This design was run with a modified .lib file in place of the original IHP SG13G2 PDK's. Gate delays, capacitances and power were changed (see the excerpt below), so these are not the results of the original IHP SG13G2. The PDK's .lef, .gds and wire RC files are unchanged.

$ cat src/rtl/cdc_pkg.sv
// rtl/cdc_pkg.sv - shared types and constants for the toggle-handshake CDC pair
package cdc_pkg;

    // Source-side handshake states
    typedef enum logic {
        IDLE     = 1'b0,
        WAIT_ACK = 1'b1
    } cdc_tx_state_e;

    // Fewer stages than this leaves too little metastability settling time
    localparam int CDC_MIN_SYNC_DEPTH = 2;

    // A two-phase transfer is outstanding whenever the parities differ
    function automatic logic toggle_pending(input logic req, input logic ack);
        return req ^ ack;
    endfunction

endpackage

$ cat src/rtl/synchronizer_ff.sv
// rtl/synchronizer_ff.sv - multi-stage flop synchronizer for level signals
module synchronizer_ff #(
    parameter int DATA_WIDTH = 1,
    parameter int SYNC_DEPTH = 2
) (
    input  logic                  clk,
    input  logic                  rst,
    input  logic [DATA_WIDTH-1:0] d,
    output logic [DATA_WIDTH-1:0] q
);

    logic [DATA_WIDTH-1:0] stages [SYNC_DEPTH];

    // Shift the asynchronous input through the settling chain
    always_ff @(posedge clk or posedge rst) begin
        if (rst) begin
            for (int i = 0; i < SYNC_DEPTH; i++) begin
                stages[i] <= '0;
            end
        end else begin
            stages[0] <= d;
            for (int i = 1; i < SYNC_DEPTH; i++) begin
                stages[i] <= stages[i-1];
            end
        end
    end

    assign q = stages[SYNC_DEPTH-1];

endmodule

$ cat src/rtl/cdc_handshake_tx.sv
// rtl/cdc_handshake_tx.sv - source half of a two-phase bundled-data CDC handshake
module cdc_handshake_tx
    import cdc_pkg::*;
#(
    parameter int DATA_WIDTH = 32,
    parameter int SYNC_DEPTH = 2
) (
    input  logic                  clk,
    input  logic                  rst,
    input  logic                  in_valid,
    output logic                  in_ready,
    input  logic [DATA_WIDTH-1:0] in_data,
    output logic                  req_o,
    output logic [DATA_WIDTH-1:0] data_o,
    input  logic                  ack_i,
    output logic                  busy,
    output logic                  proto_err
);

    localparam logic [0:0] ST_IDLE     = IDLE;
    localparam logic [0:0] ST_WAIT_ACK = WAIT_ACK;

    if (SYNC_DEPTH < CDC_MIN_SYNC_DEPTH) begin : g_bad_sync_depth
        $error("cdc_handshake_tx: SYNC_DEPTH below CDC_MIN_SYNC_DEPTH");
    end

    logic [0:0] state;
    logic [0:0] state_nxt;
    logic       ack_s;
    logic       accept;
    logic       spurious_ack;

    synchronizer_ff #(
        .DATA_WIDTH (1),
        .SYNC_DEPTH (SYNC_DEPTH)
    ) u_ack_sync (
        .clk (clk),
        .rst (rst),
        .d   (ack_i),
        .q   (ack_s)
    );

    // Readiness depends only on state so upstream never sees a comb loop
    assign in_ready = (state == ST_IDLE);
    assign busy     = (state == ST_WAIT_ACK);
    assign accept   = in_ready && in_valid;

    // An ack edge arriving while nothing is outstanding is a far-side fault
    assign spurious_ack = in_ready && toggle_pending(req_o, ack_s);

    // Next-state: leave WAIT_ACK once the synchronized ack parity catches up
    always_comb begin
        state_nxt = state;
        case (state)
            ST_IDLE: begin
                if (in_valid) begin
                    state_nxt = ST_WAIT_ACK;
                end
            end
            ST_WAIT_ACK: begin
                if (!toggle_pending(req_o, ack_s)) begin
                    state_nxt = ST_IDLE;
                end
            end
            default: state_nxt = ST_IDLE;
        endcase
    end

    // State register
    always_ff @(posedge clk or posedge rst) begin
        if (rst) begin
            state <= ST_IDLE;
        end else begin
            state <= state_nxt;
        end
    end

    // Capture the word and flip request parity only on acceptance, so the
    // bus is frozen for the whole time the destination may be sampling it
    always_ff @(posedge clk or posedge rst) begin
        if (rst) begin
            data_o <= '0;
            req_o  <= 1'b0;
        end else if (accept) begin
            data_o <= in_data;
            req_o  <= ~req_o;
        end
    end

    // Sticky error flag, cleared only by reset
    always_ff @(posedge clk or posedge rst) begin
        if (rst) begin
            proto_err <= 1'b0;
        end else if (spurious_ack) begin
            proto_err <= 1'b1;
        end
    end

endmodule
$ cat config.mk
export PLATFORM = ihp-sg13g2
export DESIGN_NAME = cdc_handshake_tx
export DESIGN_NICKNAME = d
export VERILOG_FILES = /design/src/rtl/cdc_pkg.sv /design/src/rtl/synchronizer_ff.sv /design/src/rtl/cdc_handshake_tx.sv
export SDC_FILE = /design/constraint.sdc
export NUM_CORES = 1
export LEC_CHECK = 0
export ABC_AREA = 1
export BUFFER_PORTS_ARGS = -buffer_cell sg13g2_buf_1
export CORE_MARGIN = 22
export CORE_UTILIZATION = 25
export CTS_BUF_LIST = sg13g2_buf_8
export CTS_CLUSTER_DIAMETER = 80
export DETAILED_ROUTE_END_ITERATION = 10
export LIB_FILES = /design/modified/sg13g2_stdcell_typ_1p20V_25C.lib
export PLACE_DENSITY = 0.48
export SLEW_MARGIN = 20
export SYNTH_ARGS = -nofsm -noshare
export SYNTH_HDL_FRONTEND = slang
export SYNTH_SLANG_ARGS = --single-unit
$ cat constraint.sdc
create_clock -name clk -period 1.2 [get_ports clk]
set_clock_uncertainty 0.15 [all_clocks]
set_input_delay 0.18 -clock clk [delete_from_list [all_inputs] [get_ports clk]]
set_output_delay 0.18 -clock clk [all_outputs]
set_load 0.01 [all_outputs]
$ cat ihp-sg13g2_excerpts/config.mk
# From ihp-sg13g2/config.mk (excerpt)
# The design's config.mk overrides what is set with ?=.
export DONT_USE_CELLS += \
sg13g2_lgcp_1 \
sg13g2_sighold \
sg13g2_slgcp_1 \
sg13g2_dfrbp_2
export MIN_ROUTING_LAYER    ?= Metal2
export MAX_ROUTING_LAYER    ?= Metal5
$ cat ihp-sg13g2_excerpts/tech.lef
# From ihp-sg13g2/lef/sg13g2_tech.lef (excerpt)
LAYER Metal2
  TYPE ROUTING ;
  DIRECTION VERTICAL ;
  PITCH 0.48 ;
  WIDTH 0.20 ;
END Metal2
LAYER Metal3
  TYPE ROUTING ;
  DIRECTION HORIZONTAL ;
  PITCH 0.42 ;
  WIDTH 0.20 ;
END Metal3
LAYER Metal4
  TYPE ROUTING ;
  DIRECTION VERTICAL ;
  PITCH 0.48 ;
  WIDTH 0.20 ;
END Metal4
LAYER Metal5
  TYPE ROUTING ;
  DIRECTION HORIZONTAL ;
  PITCH 0.42 ;
  WIDTH 0.20 ;
END Metal5
# From ihp-sg13g2/lef/sg13g2_stdcell.lef (excerpt)
SITE CoreSite
  CLASS CORE ;
  SIZE 0.48 BY 3.78 ;
END CoreSite
$ cat ihp-sg13g2_excerpts/setRC.tcl
# From ihp-sg13g2/setRC.tcl (excerpt)
# Resistance in kohm and capacitance in pF, per um of wire. Final timing uses extracted values instead.
set_layer_rc -layer Metal2 -resistance 2.53519E-03 -capacitance 1.69121E-04
set_layer_rc -layer Metal3 -resistance 1.54329E-03 -capacitance 1.82832E-04
set_layer_rc -layer Metal4 -resistance 6.31424E-04 -capacitance 1.66454E-04
set_layer_rc -layer Metal5 -resistance 6.84051E-04 -capacitance 8.57431E-05
set_wire_rc -signal -resistance 2.07259E-03 -capacitance 1.73072E-04
set_wire_rc -clock -resistance 2.48603E-03 -capacitance 1.44812E-04
$ cat ihp-sg13g2_excerpts/modified/cells.lib
/* modified .lib: these are not the original PDK's values */
/* Excerpt of the modified library that the flow read. It holds, for a selection of cell families,
   the type with the most instances after synthesis of the first run. It also covers part of the
   worst setup path after synthesis of the first run. Some of that path's arcs have their delay
   table, with only the index points near the path's slews and loads. Of an arc's conditions, only
   those that set its delay on the path are kept. The other tables are samples, cut to their first
   index points. Everything else is left out. */
/* /design/modified/sg13g2_stdcell_typ_1p20V_25C.lib (modified) */
library (sg13g2_stdcell_typ_1p20V_25C) {
  delay_model : table_lookup;
  capacitive_load_unit (1,pf);
  leakage_power_unit : "1pW";
  time_unit : "1ns";
  voltage_unit : "1V";
  nom_voltage : 1.2;
  power_lut_template (POWER_7x7ds1) {
    variable_1 : input_transition_time;
    variable_2 : total_output_net_capacitance;
  }
  lu_table_template (TIMING_DELAY_7x7ds1) {
    variable_1 : input_net_transition;
    variable_2 : total_output_net_capacitance;
  }
  power_lut_template (passive_POWER_7x1ds1) {
    variable_1 : input_transition_time;
  }
  cell (sg13g2_buf_16) {
    area : 45.36;
    cell_leakage_power : 1399.24;
    pin (X) {
      direction : "output";
      function : "A";
      max_capacitance : 4.8;
      timing () {
        related_pin : "A";
        timing_sense : positive_unate;
        timing_type : combinational;
        cell_rise (TIMING_DELAY_7x7ds1) {
          index_1 ("0.0186, 0.0966, 0.174");
          index_2 ("0.001, 0.3744");
          values ( \
            "0.0458951, 0.106552", \
            "0.0767602, 0.138396", \
            "0.0967813, 0.160071" \
          );
        }
      }
      internal_power () {
        related_pin : "A";
        rise_power (POWER_7x7ds1) {
          index_1 ("0.0186, 0.0966, 0.174");
          index_2 ("0.001, 0.3744, 0.624");
          values ( \
            "0.0732475, 0.0815123, 0.0820632", \
            "0.0720957, 0.0778322, 0.079736", \
            "0.073269, 0.076575, 0.0771449" \
          );
        }
      }
    }
    pin (A) {
      direction : "input";
      capacitance : 0.0214829;
    }
  }
  cell (sg13g2_buf_8) {
    area : 23.5872;
    pin (X) {
      direction : "output";
      function : "A";
      max_capacitance : 2.4;
      timing () {
        related_pin : "A";
        timing_sense : positive_unate;
        timing_type : combinational;
        cell_rise (TIMING_DELAY_7x7ds1) {
          index_1 ("0.0186, 0.0966");
          index_2 ("0.001, 0.1872, 0.312");
          values ( \
            "0.0458137, 0.105543, 0.141514", \
            "0.0768164, 0.13751, 0.173359" \
          );
        }
      }
    }
    pin (A) {
      direction : "input";
      capacitance : 0.0107929;
    }
  }
  cell (sg13g2_dfrbpq_1) {
    area : 48.9888;
    cell_leakage_power : 525.831;
    pin (Q) {
      direction : "output";
      function : "IQ";
      max_capacitance : 0.3;
      timing () {
        related_pin : "CLK";
        timing_sense : non_unate;
        timing_type : rising_edge;
        cell_rise (TIMING_DELAY_7x7ds1) {
          index_1 ("0.0186, 0.0966");
          index_2 ("0.001, 0.0234");
          values ( \
            "0.115671, 0.163951", \
            "0.143473, 0.192179" \
          );
        }
      }
    }
    pin (CLK) {
      direction : "input";
      capacitance : 0.00312974;
      internal_power () {
        rise_power (passive_POWER_7x1ds1) {
          index_1 ("0.0186, 0.0966");
          values ( \
            "0.00784323, 0.00756895" \
          );
        }
      }
    }
    pin (D) {
      direction : "input";
      capacitance : 0.00160417;
    }
    pin (RESET_B) {
      direction : "input";
      capacitance : 0.00574793;
    }
    ff (IQ,IQN) {
      clear : "RESET_B'";
      clocked_on : "CLK";
      next_state : "D";
    }
  }
  cell (sg13g2_inv_1) {
    area : 5.4432;
    cell_leakage_power : 65.5233;
    pin (Y) {
      direction : "output";
      function : "!(A)";
      max_capacitance : 0.3;
      timing () {
        related_pin : "A";
        timing_sense : negative_unate;
        timing_type : combinational;
        cell_rise (TIMING_DELAY_7x7ds1) {
          index_1 ("0.0186, 0.0966");
          index_2 ("0.001, 0.0234");
          values ( \
            "0.0164518, 0.0679175", \
            "0.0318667, 0.101903" \
          );
        }
      }
    }
    pin (A) {
      direction : "input";
      capacitance : 0.00387106;
    }
  }
  cell (sg13g2_mux2_1) {
    area : 18.144;
    cell_leakage_power : 209.388;
    pin (X) {
      direction : "output";
      function : "(!S*A0)+(S*A1)";
      max_capacitance : 0.3;
      internal_power () {
        related_pin : "S";
        rise_power (POWER_7x7ds1) {
          index_1 ("0.0186, 0.0966, 0.174");
          index_2 ("0.001, 0.0234, 0.039");
          values ( \
            "0.00825986, 0.00860621, 0.00863123", \
            "0.00817674, 0.00850552, 0.00855867", \
            "0.00814835, 0.0084127, 0.00846876" \
          );
        }
      }
    }
    pin (A0) {
      direction : "input";
      capacitance : 0.00389277;
    }
    pin (A1) {
      direction : "input";
      capacitance : 0.00403845;
    }
    pin (S) {
      direction : "input";
      capacitance : 0.00707043;
    }
  }
  cell (sg13g2_mux2_2) {
    area : 19.9584;
    pin (X) {
      direction : "output";
      function : "(!S*A0)+(S*A1)";
      max_capacitance : 0.6;
      timing () {
        related_pin : "S";
        timing_sense : negative_unate;
        timing_type : combinational;
        when : "(A0 * !A1)";
        cell_fall (TIMING_DELAY_7x7ds1) {
          index_1 ("0.0186, 0.0966, 0.174");
          index_2 ("0.001, 0.0468, 0.078");
          values ( \
            "0.124769, 0.186072, 0.21574", \
            "0.150787, 0.212287, 0.241802", \
            "0.167407, 0.228755, 0.258401" \
          );
        }
      }
    }
    pin (A0) {
      direction : "input";
      capacitance : 0.00388091;
    }
    pin (A1) {
      direction : "input";
      capacitance : 0.00402538;
    }
    pin (S) {
      direction : "input";
      capacitance : 0.00705905;
    }
  }
  cell (sg13g2_nor2b_2) {
    area : 12.7008;
    cell_leakage_power : 188.367;
    pin (Y) {
      direction : "output";
      function : "!(A+!B_N)";
      max_capacitance : 0.6;
      timing () {
        related_pin : "B_N";
        timing_sense : positive_unate;
        timing_type : combinational;
        cell_rise (TIMING_DELAY_7x7ds1) {
          index_1 ("0.0186, 0.0966");
          index_2 ("0.001, 0.0468, 0.078");
          values ( \
            "0.0769862, 0.209702, 0.297704", \
            "0.114252, 0.247084, 0.335366" \
          );
        }
      }
    }
    pin (A) {
      direction : "input";
      capacitance : 0.00782688;
    }
    pin (B_N) {
      direction : "input";
      capacitance : 0.00369905;
    }
  }
  cell (sg13g2_o21ai_1) {
    area : 9.072;
    cell_leakage_power : 214.022;
    pin (Y) {
      direction : "output";
      function : "!((A1+A2)*B1)";
      max_capacitance : 0.3;
      timing () {
        related_pin : "A1";
        timing_sense : negative_unate;
        timing_type : combinational;
        cell_rise (TIMING_DELAY_7x7ds1) {
          index_1 ("0.0186, 0.0966");
          index_2 ("0.001, 0.0234, 0.039");
          values ( \
            "0.0655047, 0.219154, 0.324364", \
            "0.0934413, 0.250911, 0.356399" \
          );
        }
      }
    }
    pin (A1) {
      direction : "input";
      capacitance : 0.00451788;
    }
    pin (A2) {
      direction : "input";
      capacitance : 0.0044764;
    }
    pin (B1) {
      direction : "input";
      capacitance : 0.0043009;
    }
  }
  cell (sg13g2_xnor2_1) {
    area : 14.5152;
    cell_leakage_power : 338.895;
    pin (Y) {
      direction : "output";
      function : "!(A^B)";
      max_capacitance : 0.3;
      timing () {
        related_pin : "A";
        timing_sense : non_unate;
        timing_type : combinational;
        cell_rise (TIMING_DELAY_7x7ds1) {
          index_1 ("0.0186, 0.0966, 0.174");
          index_2 ("0.001, 0.0234, 0.039");
          values ( \
            "0.0549401, 0.188279, 0.27911", \
            "0.0827572, 0.220769, 0.311968", \
            "0.100038, 0.248831, 0.340817" \
          );
        }
      }
    }
    pin (A) {
      direction : "input";
      capacitance : 0.00685858;
    }
    pin (B) {
      direction : "input";
      capacitance : 0.00620774;
    }
  }
}
# results with the modified .lib
==> After elaboration in Yosys (flattened, before gate mapping) <==
Cells that the tools add are included.
{ "totals": {"mem_bits_ro": 0, "latchBits": 0, "memories": 0, "ff_bits": 37, "ram_bits": 0, "in_bits": 36} }
{ "op_classes": {"add_sub_neg": 0, "n_reduce_logical": 2, "bitwise": 3, "n_eq_ne": 0, "n_div": 0, "magnitude_cmp": 0, "n_mux": 3, "n_mul": 0, "shifts": 0} }
{ "op_table": {"columns": ["op", "count"], "rows": [
  ["$logic_and A1 B1 Y1", 2],
  ["$mux W1", 2],
  ["$not A1 Y1", 2],
  ["$pmux W1 S2", 1],
  ["$xor A1 B1 Y1", 1]
]} }

==> Longest topological paths before layout <==
Gate-level depths: netlist of the first run.
{ "depth": {"ltp_word": 3, "mapped_depth": 5, "ltp_nobuf": 3} }

==> By module <==
A second synthesis of the first run with hierarchy kept.
{ "unflattened": {"hier_cells": 83, "hier_area_um2": 2663.5} }
{ "by_module_without_submodules": {"columns": ["module", "seq_area_each_um2", "area_per_inst_um2", "instances", "cells_per_inst"], "rows": [
  ["cdc_handshake_tx", 1714.6, 2558.3, 1, 80],
  ["synchronizer_ff", 98.0, 105.2, 1, 3]
]} }

==> Worst setup path before layout of the first run <==
OpenSTA, ideal clock, no wires.
{ "synth_timing": {"kind": "input -> register", "startpoint": "in in_valid", "endpoint": "reg data_o[10]", "slack_ns": 0.391, "setup_time_ns": 0.089, "arrival_ns": 0.570, "t_required_ns": 0.961, "stages": 4, "n_path_buf": 2, "cell_sequence": "nor2b_2 > buf_8 > buf_16 > mux2_2"} }
{ "synth_via": {"elab_chain_cells": 1} }
{ "synth_rtl": {"columns": ["element", "line", "text"], "rows": [
  ["start: declaration", "cdc_handshake_tx.sv:10", "input logic in_valid,"],
  ["$logic_and A1 B1 Y1", "cdc_handshake_tx.sv:46", "assign accept = in_ready && in_valid;"],
  ["end signal: assignment", "cdc_handshake_tx.sv:85", "data_o <= in_data;"],
  ["end: declaration", "cdc_handshake_tx.sv:14", "output logic [DATA_WIDTH-1:0] data_o,"]
]} }
Every way passes these cells.
A chain may end at the register's enable or synchronous reset.

==> Final worst setup path of the first run <==
{ "layout_timing": {"startpoint": "reg state, in the netlist busy", "endpoint": "reg data_o[8]"} }
{ "layout_via": {"elab_chain_cells": 2} }
{ "layout_rtl": {"columns": ["element", "line", "text"], "rows": [
  ["start: declaration", "cdc_handshake_tx.sv:27", "logic [0:0] state;"],
  ["start signal: assignment", "cdc_handshake_tx.sv:74", "state <= state_nxt;"],
  ["$not A1 Y1", null, null],
  ["$logic_and A1 B1 Y1", "cdc_handshake_tx.sv:46", null]
]} }
Every way passes these cells.

==> Use of the excerpt's cells after synthesis of the first run <==
{ "synth_cells_by_type": {"columns": ["lib_cell", "count", "area_um2"], "rows": [
  ["dfrbpq_1", 37, 1812.6],
  ["mux2_1", 20, 362.9],
  ["mux2_2", 12, 239.5],
  ["inv_1", 4, 21.8],
  ["buf_16", 3, 136.1],
  ["o21ai_1", 2, 18.1],
  ["buf_8", 1, 23.6],
  ["xnor2_1", 1, 14.5],
  ["nor2b_2", 1, 12.7],
  ["types not in the excerpt (1)", 1, 14.5],
  ["all cells", 82, 2656.3]
]} }

==> Cell delays on the worst setup path before layout of the first run <==
OpenSTA, ideal clock, no wires.
{ "synth_path_start": {"kind": "input -> register", "input_arrival_ns": 0.1800} }
{ "synth_path_arcs": {"columns": ["lib_cell", "pins", "edges", "input_transition_ns", "fanout", "output_load_pF", "cell_delay_ns"], "rows": [
  ["nor2b_2", "B_N to Y", "rise to rise", 0.0000, 1, 0.0110, 0.0970],
  ["buf_8", "A to X", "rise to rise", 0.0687, 7, 0.0940, 0.0959],
  ["buf_16", "A to X", "rise to rise", 0.0499, 10, 0.0673, 0.0691],
  ["mux2_2", "S to X", "rise to fall", 0.0261, 1, 0.0016, 0.1281]
]} }
{ "synth_capture": {"arrival_ns": 0.5701, "t_required_ns": 0.9610, "slack_ns": 0.3909} }

# results with the modified .lib
==> results of run 1 <==
## registers in the layout, indices dropped and copies added (netlist names)
name,flops
u_ack_sync.stages,1
busy,1
data_o,32
proto_err,1
req_o,1
u_ack_sync.q,1
## metal layers
layer   GRT usage  vias to the layer above  share of wire
Metal1          -                      493              -
Metal2    0.09415                      424           0.54
Metal3    0.05787                        4           0.45
Metal4          0                        0         0.0035
Metal5          0                        -              0
## worst max-delay path by stage
stage | to | slack, ns | cells past startpoint
2_1_floorplan | busy$_DFF_PP0_ | 0.16 | 1
3_3_place_gp | data_o[11]$_DFFE_PP0P_ | 0.20 | 4
3_5_place_dp | data_o[11]$_DFFE_PP0P_ | 0.16 | 4
4_1_cts | data_o[12]$_DFFE_PP0P_ | 0.28 | 3
5_1_grt | data_o[12]$_DFFE_PP0P_ | 0.24 | 3
6_report | data_o[8]$_DFFE_PP0P_ | 0.30 | 3
## cell type report
type	count	area [µm²]
Inverter	4	21.77
Clock buffer	9	212.3
Sequential cell	37	1813
Clock inverter	3	16.33
Fill cell	682	7074
Timing Repair Buffer	84	684.0
Multi-Input combinational cell	37	662.3
## synth_stat cells
cell type / n
buf_16: 3
dfrbpq_1: 37
mux2_2: 12
mux2_1: 20
o21ai_1: 2
inv_1: 4
buf_8: 1
xnor2_1: 1
nor2b_2: 1
xor2_1: 1
## through the flow
stage	hold slack, ns	instance area (µm²)	total power (W)
after global routing	0.01450	3409	0.004215
after CTS	0.02390	3409	0.004053
after floorplan	-0.01468	2656	0.002676
after global placement	-0.01010	3148	0.003072
final	0.03462	3409	0.003974
after detailed placement	-0.006407	3148	0.003108
## report_power, final
part / internal [W] / switching, W / total (W)
registers: 0.00173 / 0.000222 / 0.00195
logic: 0.000581 / 0.000525 / 0.00111
clock network: 0.000555 / 0.000357 / 0.000913
total: 0.00287 / 0.00110 / 0.00397
## worst reg2reg max path: stages, from the launching register on
cell and delay [ns]:
dfrbpq_1 0.15, nor2b_2 0.10, buf_1 0.23, mux2_2 0.18
## logic make-up (layout without fill, tap and decap cells)
group / count (synthesis) / after routing / share of synthesized area
compound gates: 2 / 2 / 0.006831
xor+xnor: 2 / 2 / 0.01093
buf+inv: 8 / 100 / 0.06831
flops: 37 / 37 / 0.6824
mux: 32 / 32 / 0.2268
simple gates: 1 / 1 / 0.004781
==> impl_metrics.ini, run 1 <==
[route]
wirelength_um = 5451
wl_metal3_um = 2474
wl_metal4_um = 19
vias = 921
drc = 0
drtIter0Drc = 30
wirelength_metal2_um = 2957
post_drt_wl_per_cell_um = 31.33
vias_per_cell = 5.293
drt_first_pass_iters = 3
ant_nets = 0

[setup_path]
critPathCaptureType = flip-flop
crit_required_ns = 1.11
worstRegToRegCells = 3
cp_slowest_stage_delay_ns = 0.23
crit_path_start_kind = flip-flop
crit_family = buffers and inverters
cp_max_fo = 8
reg2reg_slack_ns = 0.30
path_class = reg -> reg
path_buf_inv = 1
path_cells = nor2b_2 > buf_1 > mux2_2
reg2reg_to = data_o[8]$_DFFE_PP0P_
r2r-start = busy$_DFF_PP0_
worst_ep_arrival_time_ns = 0.81
slowest_stage = buf_1
startpoint = busy$_DFF_PP0_

[grt]
antenna_found_initial = 0
grt_overflow = 0
track_usage = 0.03694
grt_pass1_wl_um = 8085
grt_pass1_vias = 1060
grt_max_degree = 9

[timing]
finalSetupViolCount = 0
tns_ns = 0
slew_headroom = 0.9054
layout_setup_ws_ns = 0.2961
max_freq_mhz = 1106
finalCritPeriodShare = 0.7533
slew_viol_final = 0
tightest_slew_ns = 0.2371
hold_viol = 0
drv_fanout = 0
period_needed_ns = 0.9040
rsz0062_at_grt = no

[place]
numPortBuffers = 71
dp_hpwl_um = 4660
dp_cells = 160
dp_slack_ns = 0.1551
gp_congestion = 0.5901

[layout]
antennaDiodeCount = 0
nNetsFinal = 209
final_cells = 174
post-route-util = 0.3252
layout_commonest_cell = buf_1
drive_gt1_frac = 0.1667
area_growth_pct = 28.35
mostFrequentLayoutCells = buf_1, dfrbpq_1, mux2_1

[cts]
clk_latency_ns = 0.14
root_buffer = buf_8
cts_buffers = 9
hold_buffers = 2
cts_buffer_depth = 2
cts_setup_buffers = 0
clk_pin_slew_ns = 0.02
cts_tree = done
h-tree-depth = 3
cts_num_sinks = 37
ctsResizeCount = 0

[synthesis]
ys_ff_latch = 37
syn_nets = 118
yosysTopAreaCell = dfrbpq_1
synthDistinctLibCells = 10
syn-cell-area_mm2 = 0.002656
avgSynthCellArea_um2 = 32.39
yosys.area.top_type_share = 0.6824
synth_cells = 82
ys_top_cells_by_area = dfrbpq_1, mux2_1, mux2_2, buf_16, buf_8
ys_seq_area_frac = 0.6824
yosysWarnings = 1

[die]
core_mm2 = 0.01048
initial_utilization = 0.2534
ios = 72
die_area_mm2 = 0.02163
rows = 27
die_w_um = 147.1
die_h_um = 147.1
num_tap_cells = 0

[job]
maxCapViolCount = 0

[min_path]
hp-class = in -> reg
hp-start = in_data[0]
hold_depth = 2
min_to = data_o[0]$_DFFE_PP0P_

[pwr]
ir_worst_vdd_mv = 7.703
power_density_mw_per_mm2 = 1166
leakagePower_nw = 525.3

[run_status]
status = finished clean
(Power assumes the default switching activity.)
==> inputs of run 2 (changes only) <==
--- a/config.mk
+++ b/config.mk
@@ -13,7 +13,7 @@
 export CTS_CLUSTER_DIAMETER = 80
 export DETAILED_ROUTE_END_ITERATION = 10
 export LIB_FILES = /design/modified/sg13g2_stdcell_typ_1p20V_25C.lib
-export PLACE_DENSITY = 0.48
+export PLACE_DENSITY = 0.5
 export SLEW_MARGIN = 20
 export SYNTH_ARGS = -nofsm -noshare
 export SYNTH_HDL_FRONTEND = slang
==> constraint.sdc (replaced) <==
create_clock -name clk -period 0.8 [get_ports clk]
set_clock_uncertainty 0.15 [all_clocks]
set_input_delay 0.12 -clock clk [delete_from_list [all_inputs] [get_ports clk]]
set_output_delay 0.12 -clock clk [all_outputs]
set_load 0.01 [all_outputs]
# results with the modified .lib
==> run 2 against run 1 <==
Via count up 11%; first-iteration DRC count up 20%; global-route usage up 0.43 points; critical path type unchanged; largest cell class unchanged.
==> impl_metrics.ini, run 2 (synthesized netlist as in run 1, its figures left out) <==
[timing]
finalCritPeriodShare = 0.9626
tightest_slew_ns = 0.1286
drv_fanout = 0
hold_viol = 0
finalSetupViolCount = 0
max_freq_mhz = 1299
slew_viol_final = 0
hold_ws_ns = 0.006031
slew_headroom = 0.9487
tns_ns = 0
period_needed_ns = 0.7701
rsz0062_at_grt = yes

[setup_path]
worst_ep_arrival_time_ns = 0.68
cp_max_fo = 8
crit_required_ns = 0.71
critPathCaptureType = flip-flop
path_class = reg -> reg
crit_path_start_kind = flip-flop

[pwr]
p_clk_frac = 0.223
ir_worst_vdd_mv = 15.66
power_switching_w = 0.001726
intPower_w = 0.004492
pwr-share-seq = 0.472
leakagePower_nw = 498.4
power_density_mw_per_mm2 = 1547
sw_frac_of_total = 0.2775
comb_power_share = 0.306

[route]
drtIter0Drc = 36
wirelength_um = 6207
vias = 1018
post_drt_wl_per_cell_um = 30.13
wl_metal4_um = 3
drt_first_pass_iters = 4
vias_per_cell = 4.942
wirelength_metal2_um = 3877
ant_nets = 0
drc = 0
wl_metal3_um = 2326

[cts]
cts_num_sinks = 37
cts_buffer_depth = 2
h-tree-depth = 3
clk_pin_slew_ns = 0.02
cts_tree = done
cts_buffers = 9
cts_setup_buffers = 0
clk_latency_ns = 0.14
root_buffer = buf_8

[place]
gp_congestion = 0.5648
numPortBuffers = 71
place_area_mm2 = 0.003251
dp_hpwl_um = 4753

[grt]
grt_overflow = 0
grt_pass1_wl_um = 9021
grt_pass1_vias = 1141
antenna_found_initial = 0
grt_max_degree = 9
track_usage = 0.04128

[min_path]
hp-class = in -> reg

[die]
num_tap_cells = 0
ios = 72
rows = 27
die_area_mm2 = 0.02163
core_mm2 = 0.01048
initial_utilization = 0.2534
die_w_um = 147.1
die_h_um = 147.1

[layout]
layout_commonest_cell = buf_1
regMostFlops = data_o
design_area_mm2 = 0.004021
layout.area.seq_mm2 = 0.001814
largest_reg_flops = 32
mostFrequentLayoutCells = buf_1, dfrbpq_1, dlygate4sd3_1
area_growth_pct = 51.37
fillers = 635
multi_input_area_um2 = 662.3
drive_gt1_frac = 0.1699
antennaDiodeCount = 0
post-route-util = 0.3835
nNetsFinal = 241

[run_status]
status = finished clean

[job]
maxCapViolCount = 0
-- run 2: final cells by class --
class,instances,share of cell area
clock inverter,3,0.004061
inverter,4,0.005866
sequential,37,0.4513
multi-input combinational,37,0.1647
timing repair buffer,116,0.3213
clock buffer,9,0.05280
-- run 2: final timing paths --
path / slack (ns) / start / to / cells after the start
setup / recovery: 0.03 / busy$_DFF_PP0_ / data_o[9]$_DFFE_PP0P_ / 4
hold reg to reg: 0.08 / proto_err$_DFFE_PP0P_ / proto_err$_DFFE_PP0P_ / 2
min in group asynchronous: 0.04 / rst / u_ack_sync.q$_DFF_PP0_ / 2
setup reg to reg: 0.03 / busy$_DFF_PP0_ / data_o[9]$_DFFE_PP0P_ / 4
max in group asynchronous: 0.30 / rst / data_o[6]$_DFFE_PP0P_ / 4
hold / removal: 0.006 / in_data[11] / data_o[11]$_DFFE_PP0P_ / 2
-- run 2: per-layer routing --
| metal | up-vias | share of wire | track usage |
|---|---|---|---|
| Metal1 | 558 | - | - |
| Metal2 | 458 | 0.62 | 0.1207 |
| Metal3 | 2 | 0.37 | 0.05298 |
| Metal4 | 0 | 0.00048 | 0 |
| Metal5 | - | 0 | 0 |
-- run 2: repair_timing --
item | in CTS | in global routing
endpoints found under the setup margin | 0 | 4
gates resized for setup | 0 | 1
hold endpoints to repair | 33 | 0
hold buffers | 33 | 0
-- run 2: power by group through the flow --
stage	combinational [W]	clock [W]	sequential, W
5_1_grt	0.00206	0.00150	0.00300
4_1_cts	0.00195	0.00142	0.00294
2_1_floorplan	0.000952	0	0.00306
3_3_place_gp	0.00180	0	0.00291
6_report	0.00190	0.00138	0.00293
3_5_place_dp	0.00185	0	0.00294
-- run 2: worst max-delay path, cell delays in order (launching register included) --
cell	delay [ns]
dfrbpq_2	0.14
nor2b_2	0.08
buf_2	0.10
buf_8	0.08
mux2_2	0.14
-- run 2: metrics by stage --
step / std cells / power (W) / worst slack [ns]
2_1_floorplan: 82 / 0.004012 / 0.04326
3_3_place_gp: 161 / 0.004717 / -0.03984
3_5_place_dp: 161 / 0.004792 / -0.05468
4_1_cts: 206 / 0.006319 / 0.01127
5_1_grt: 206 / 0.006557 / -0.003708
6_report: 206 / 0.006218 / 0.02991
==> inputs of run 3 (changes only) <==
--- a/config.mk
+++ b/config.mk
@@ -5,7 +5,6 @@
 export SDC_FILE = /design/constraint.sdc
 export NUM_CORES = 1
 export LEC_CHECK = 0
-export ABC_AREA = 1
 export BUFFER_PORTS_ARGS = -buffer_cell sg13g2_buf_1
 export CORE_MARGIN = 22
 export CORE_UTILIZATION = 25
# results with the modified .lib
==> run 3 against run 2 <==
Clock power barely moved; global-route usage fell by 0.098 points; hold slack improved by 0.032 ns; sequential cell count did not move.
==> impl_metrics.ini, run 3 <==
[setup_path]
path_buf_inv = 2
reg2reg_slack_ns = 0.03
slowest_stage = dfrbpq_1
worst_ep_arrival_time_ns = 0.67
cp_max_fo = 8
crit_family = buffers and inverters
path_class = reg -> reg
crit_required_ns = 0.71
crit_path_start_kind = flip-flop
cp_slowest_stage_delay_ns = 0.14
path_cells = nor2b_2 > buf_8 > buf_1 > mux2_2
critPathCaptureType = flip-flop

[grt]
grt_pass1_vias = 1205
antenna_found_initial = 0
grt_overflow = 0
grt_pass1_wl_um = 9086
grt_max_degree = 9
track_usage = 0.04030

[timing]
drv_fanout = 0
slew_viol_final = 0
finalCritPeriodShare = 0.9569
hold_viol = 0
tightest_slew_ns = 0.1035
period_needed_ns = 0.7655
rsz0062_at_grt = no
slew_headroom = 0.9587
hold_ws_ns = 0.03793
finalSetupViolCount = 0
max_freq_mhz = 1306

[synthesis]
synth_ff_type = dfrbpq_1
synthDistinctLibCells = 9
avgSynthCellArea_um2 = 33.16
yosys.area.top_type_share = 0.6833
syn_nets = 116
yosysWarnings = 1
syn-cell-area_mm2 = 0.002653
ys_seq_area_frac = 0.6833
ys_top_cells_by_area = dfrbpq_1, mux2_1, mux2_2, buf_16, xor2_1
yosysMostFrequentCell = dfrbpq_1
ys_ff_latch = 37
synthTopCellsByCount = dfrbpq_1, mux2_1, mux2_2, buf_16
yosysTopAreaCell = dfrbpq_1
synth_cells = 80

[route]
vias_per_cell = 4.889
wl_metal4_um = 15
wirelength_metal2_um = 3179
drtIter0Drc = 31
post_drt_wl_per_cell_um = 28.49
drc = 0
ant_nets = 0
drt_first_pass_iters = 4
vias = 1017
wirelength_um = 5925
wl_metal3_um = 2730

[die]
die_h_um = 147.0
num_tap_cells = 0
die_w_um = 147.0
ios = 72
die_area_mm2 = 0.02161
initial_utilization = 0.2530
rows = 27
core_mm2 = 0.01048

[pwr]
sw_frac_of_total = 0.2732
pwr-share-seq = 0.471
power_density_mw_per_mm2 = 1550
comb_power_share = 0.305
power_switching_w = 0.001696
intPower_w = 0.004512
leakagePower_nw = 497.5
ir_worst_vdd_mv = 6.551
p_clk_frac = 0.223

[cts]
cts_num_sinks = 37
clk_pin_slew_ns = 0.02
h-tree-depth = 3
cts_buffers = 9
root_buffer = buf_8
cts_buffer_depth = 2
clk_latency_ns = 0.14
cts_tree = done

[layout]
post-route-util = 0.3821
final_cells = 208
layout_commonest_cell = buf_1
antennaDiodeCount = 0
nNetsFinal = 243
drive_gt1_frac = 0.1587
area_growth_pct = 51.03
mostFrequentLayoutCells = buf_1, dfrbpq_1, dlygate4sd3_1
regMostFlops = data_o
largest_reg_flops = 32

[place]
dp_hpwl_um = 4617
numPortBuffers = 71
dp_cells = 161
gp_congestion = 0.6042

[run_status]
status = finished clean

[min_path]
hp-class = in -> async

[job]
maxCapViolCount = 0
[run 3: changes by cell type after synthesis]
cell and change:
inv_1 -2, xor2_1 +1, xnor2_1 -1, o21ai_1 -2, a21o_1 +2
[run 3: worst paths after layout]
| kind | start | end | cells past startpoint |
|---|---|---|---|
| worst min-delay path | rst | data_o[17]$_DFFE_PP0P_ | 2 |
| worst max register to register | busy$_DFF_PP0_ | data_o[3]$_DFFE_PP0P_ | 4 |
| worst min register to register | proto_err$_DFFE_PP0P_ | proto_err$_DFFE_PP0P_ | 1 |
| min in group clk | proto_err$_DFFE_PP0P_ | proto_err$_DFFE_PP0P_ | 1 |
| max in group asynchronous | rst | data_o[3]$_DFFE_PP0P_ | 3 |
| worst max-delay path | busy$_DFF_PP0_ | data_o[3]$_DFFE_PP0P_ | 4 |
[run 3: kinds of logic after synthesis]
group | share of synthesized area
flops | 0.6833
mux | 0.2271
buf+inv | 0.06430
compound gates | 0.009576
xor+xnor | 0.01094
simple gates | 0.004788
[run 3: timing repair]
| action | 4_1_cts | 5_1_grt |
|---|---|---|
| hold buffers | 34 | 0 |
| hold endpoints to repair | 34 | 0 |
| resized for setup | 1 | 1 |
| setup buffers | 0 | 1 |
| endpoints found under the setup margin | 1 | 6 |
[run 3: worst register-to-register path: cells and delay by family (launching register included)]
family / cells / stage delay [ns]
simple gates: 1 / 0.07
flops: 1 / 0.14
mux: 1 / 0.14
buf+inv: 2 / 0.18
[run 3: power groups by stage]
stage	logic [W]	clock network, W	registers [W]
3_3_place_gp	0.00180	0	0.00292
3_5_place_dp	0.00183	0	0.00294
2_1_floorplan	0.000951	0	0.00306
6_report	0.00190	0.00139	0.00293
4_1_cts	0.00194	0.00143	0.00294
5_1_grt	0.00208	0.00149	0.00301
[run 3: final cells by class]
type                       count  area (µm²)
multi-input combinational     37       669.5
clock inverter                 3       16.33
inverter                       2       12.70
timing repair buffer         120        1283
clock buffer                   9       212.3
fill                         634        6477
sequential                    37        1813
[run 3: metal layers]
metal,part of all wire,global-route usage,up-vias
Metal1,-,-,563
Metal2,0.54,0.1024,450
Metal3,0.46,0.06342,4
Metal4,0.0025,0,0
Metal5,0,0,-
[run 3: per-stage QoR]
stage	setup TNS, ns	cell area [µm²]	total power (W)	setup slack (ns)
after global placement	-0.4398	3208	0.004713	-0.03925
after detailed placement	-0.5589	3208	0.004773	-0.05951
after global routing	0	4006	0.006583	0.001616
after floorplan	0	2654	0.004010	0.04719
final	0	4006	0.006209	0.03445
after CTS	0	3993	0.006311	0.002978
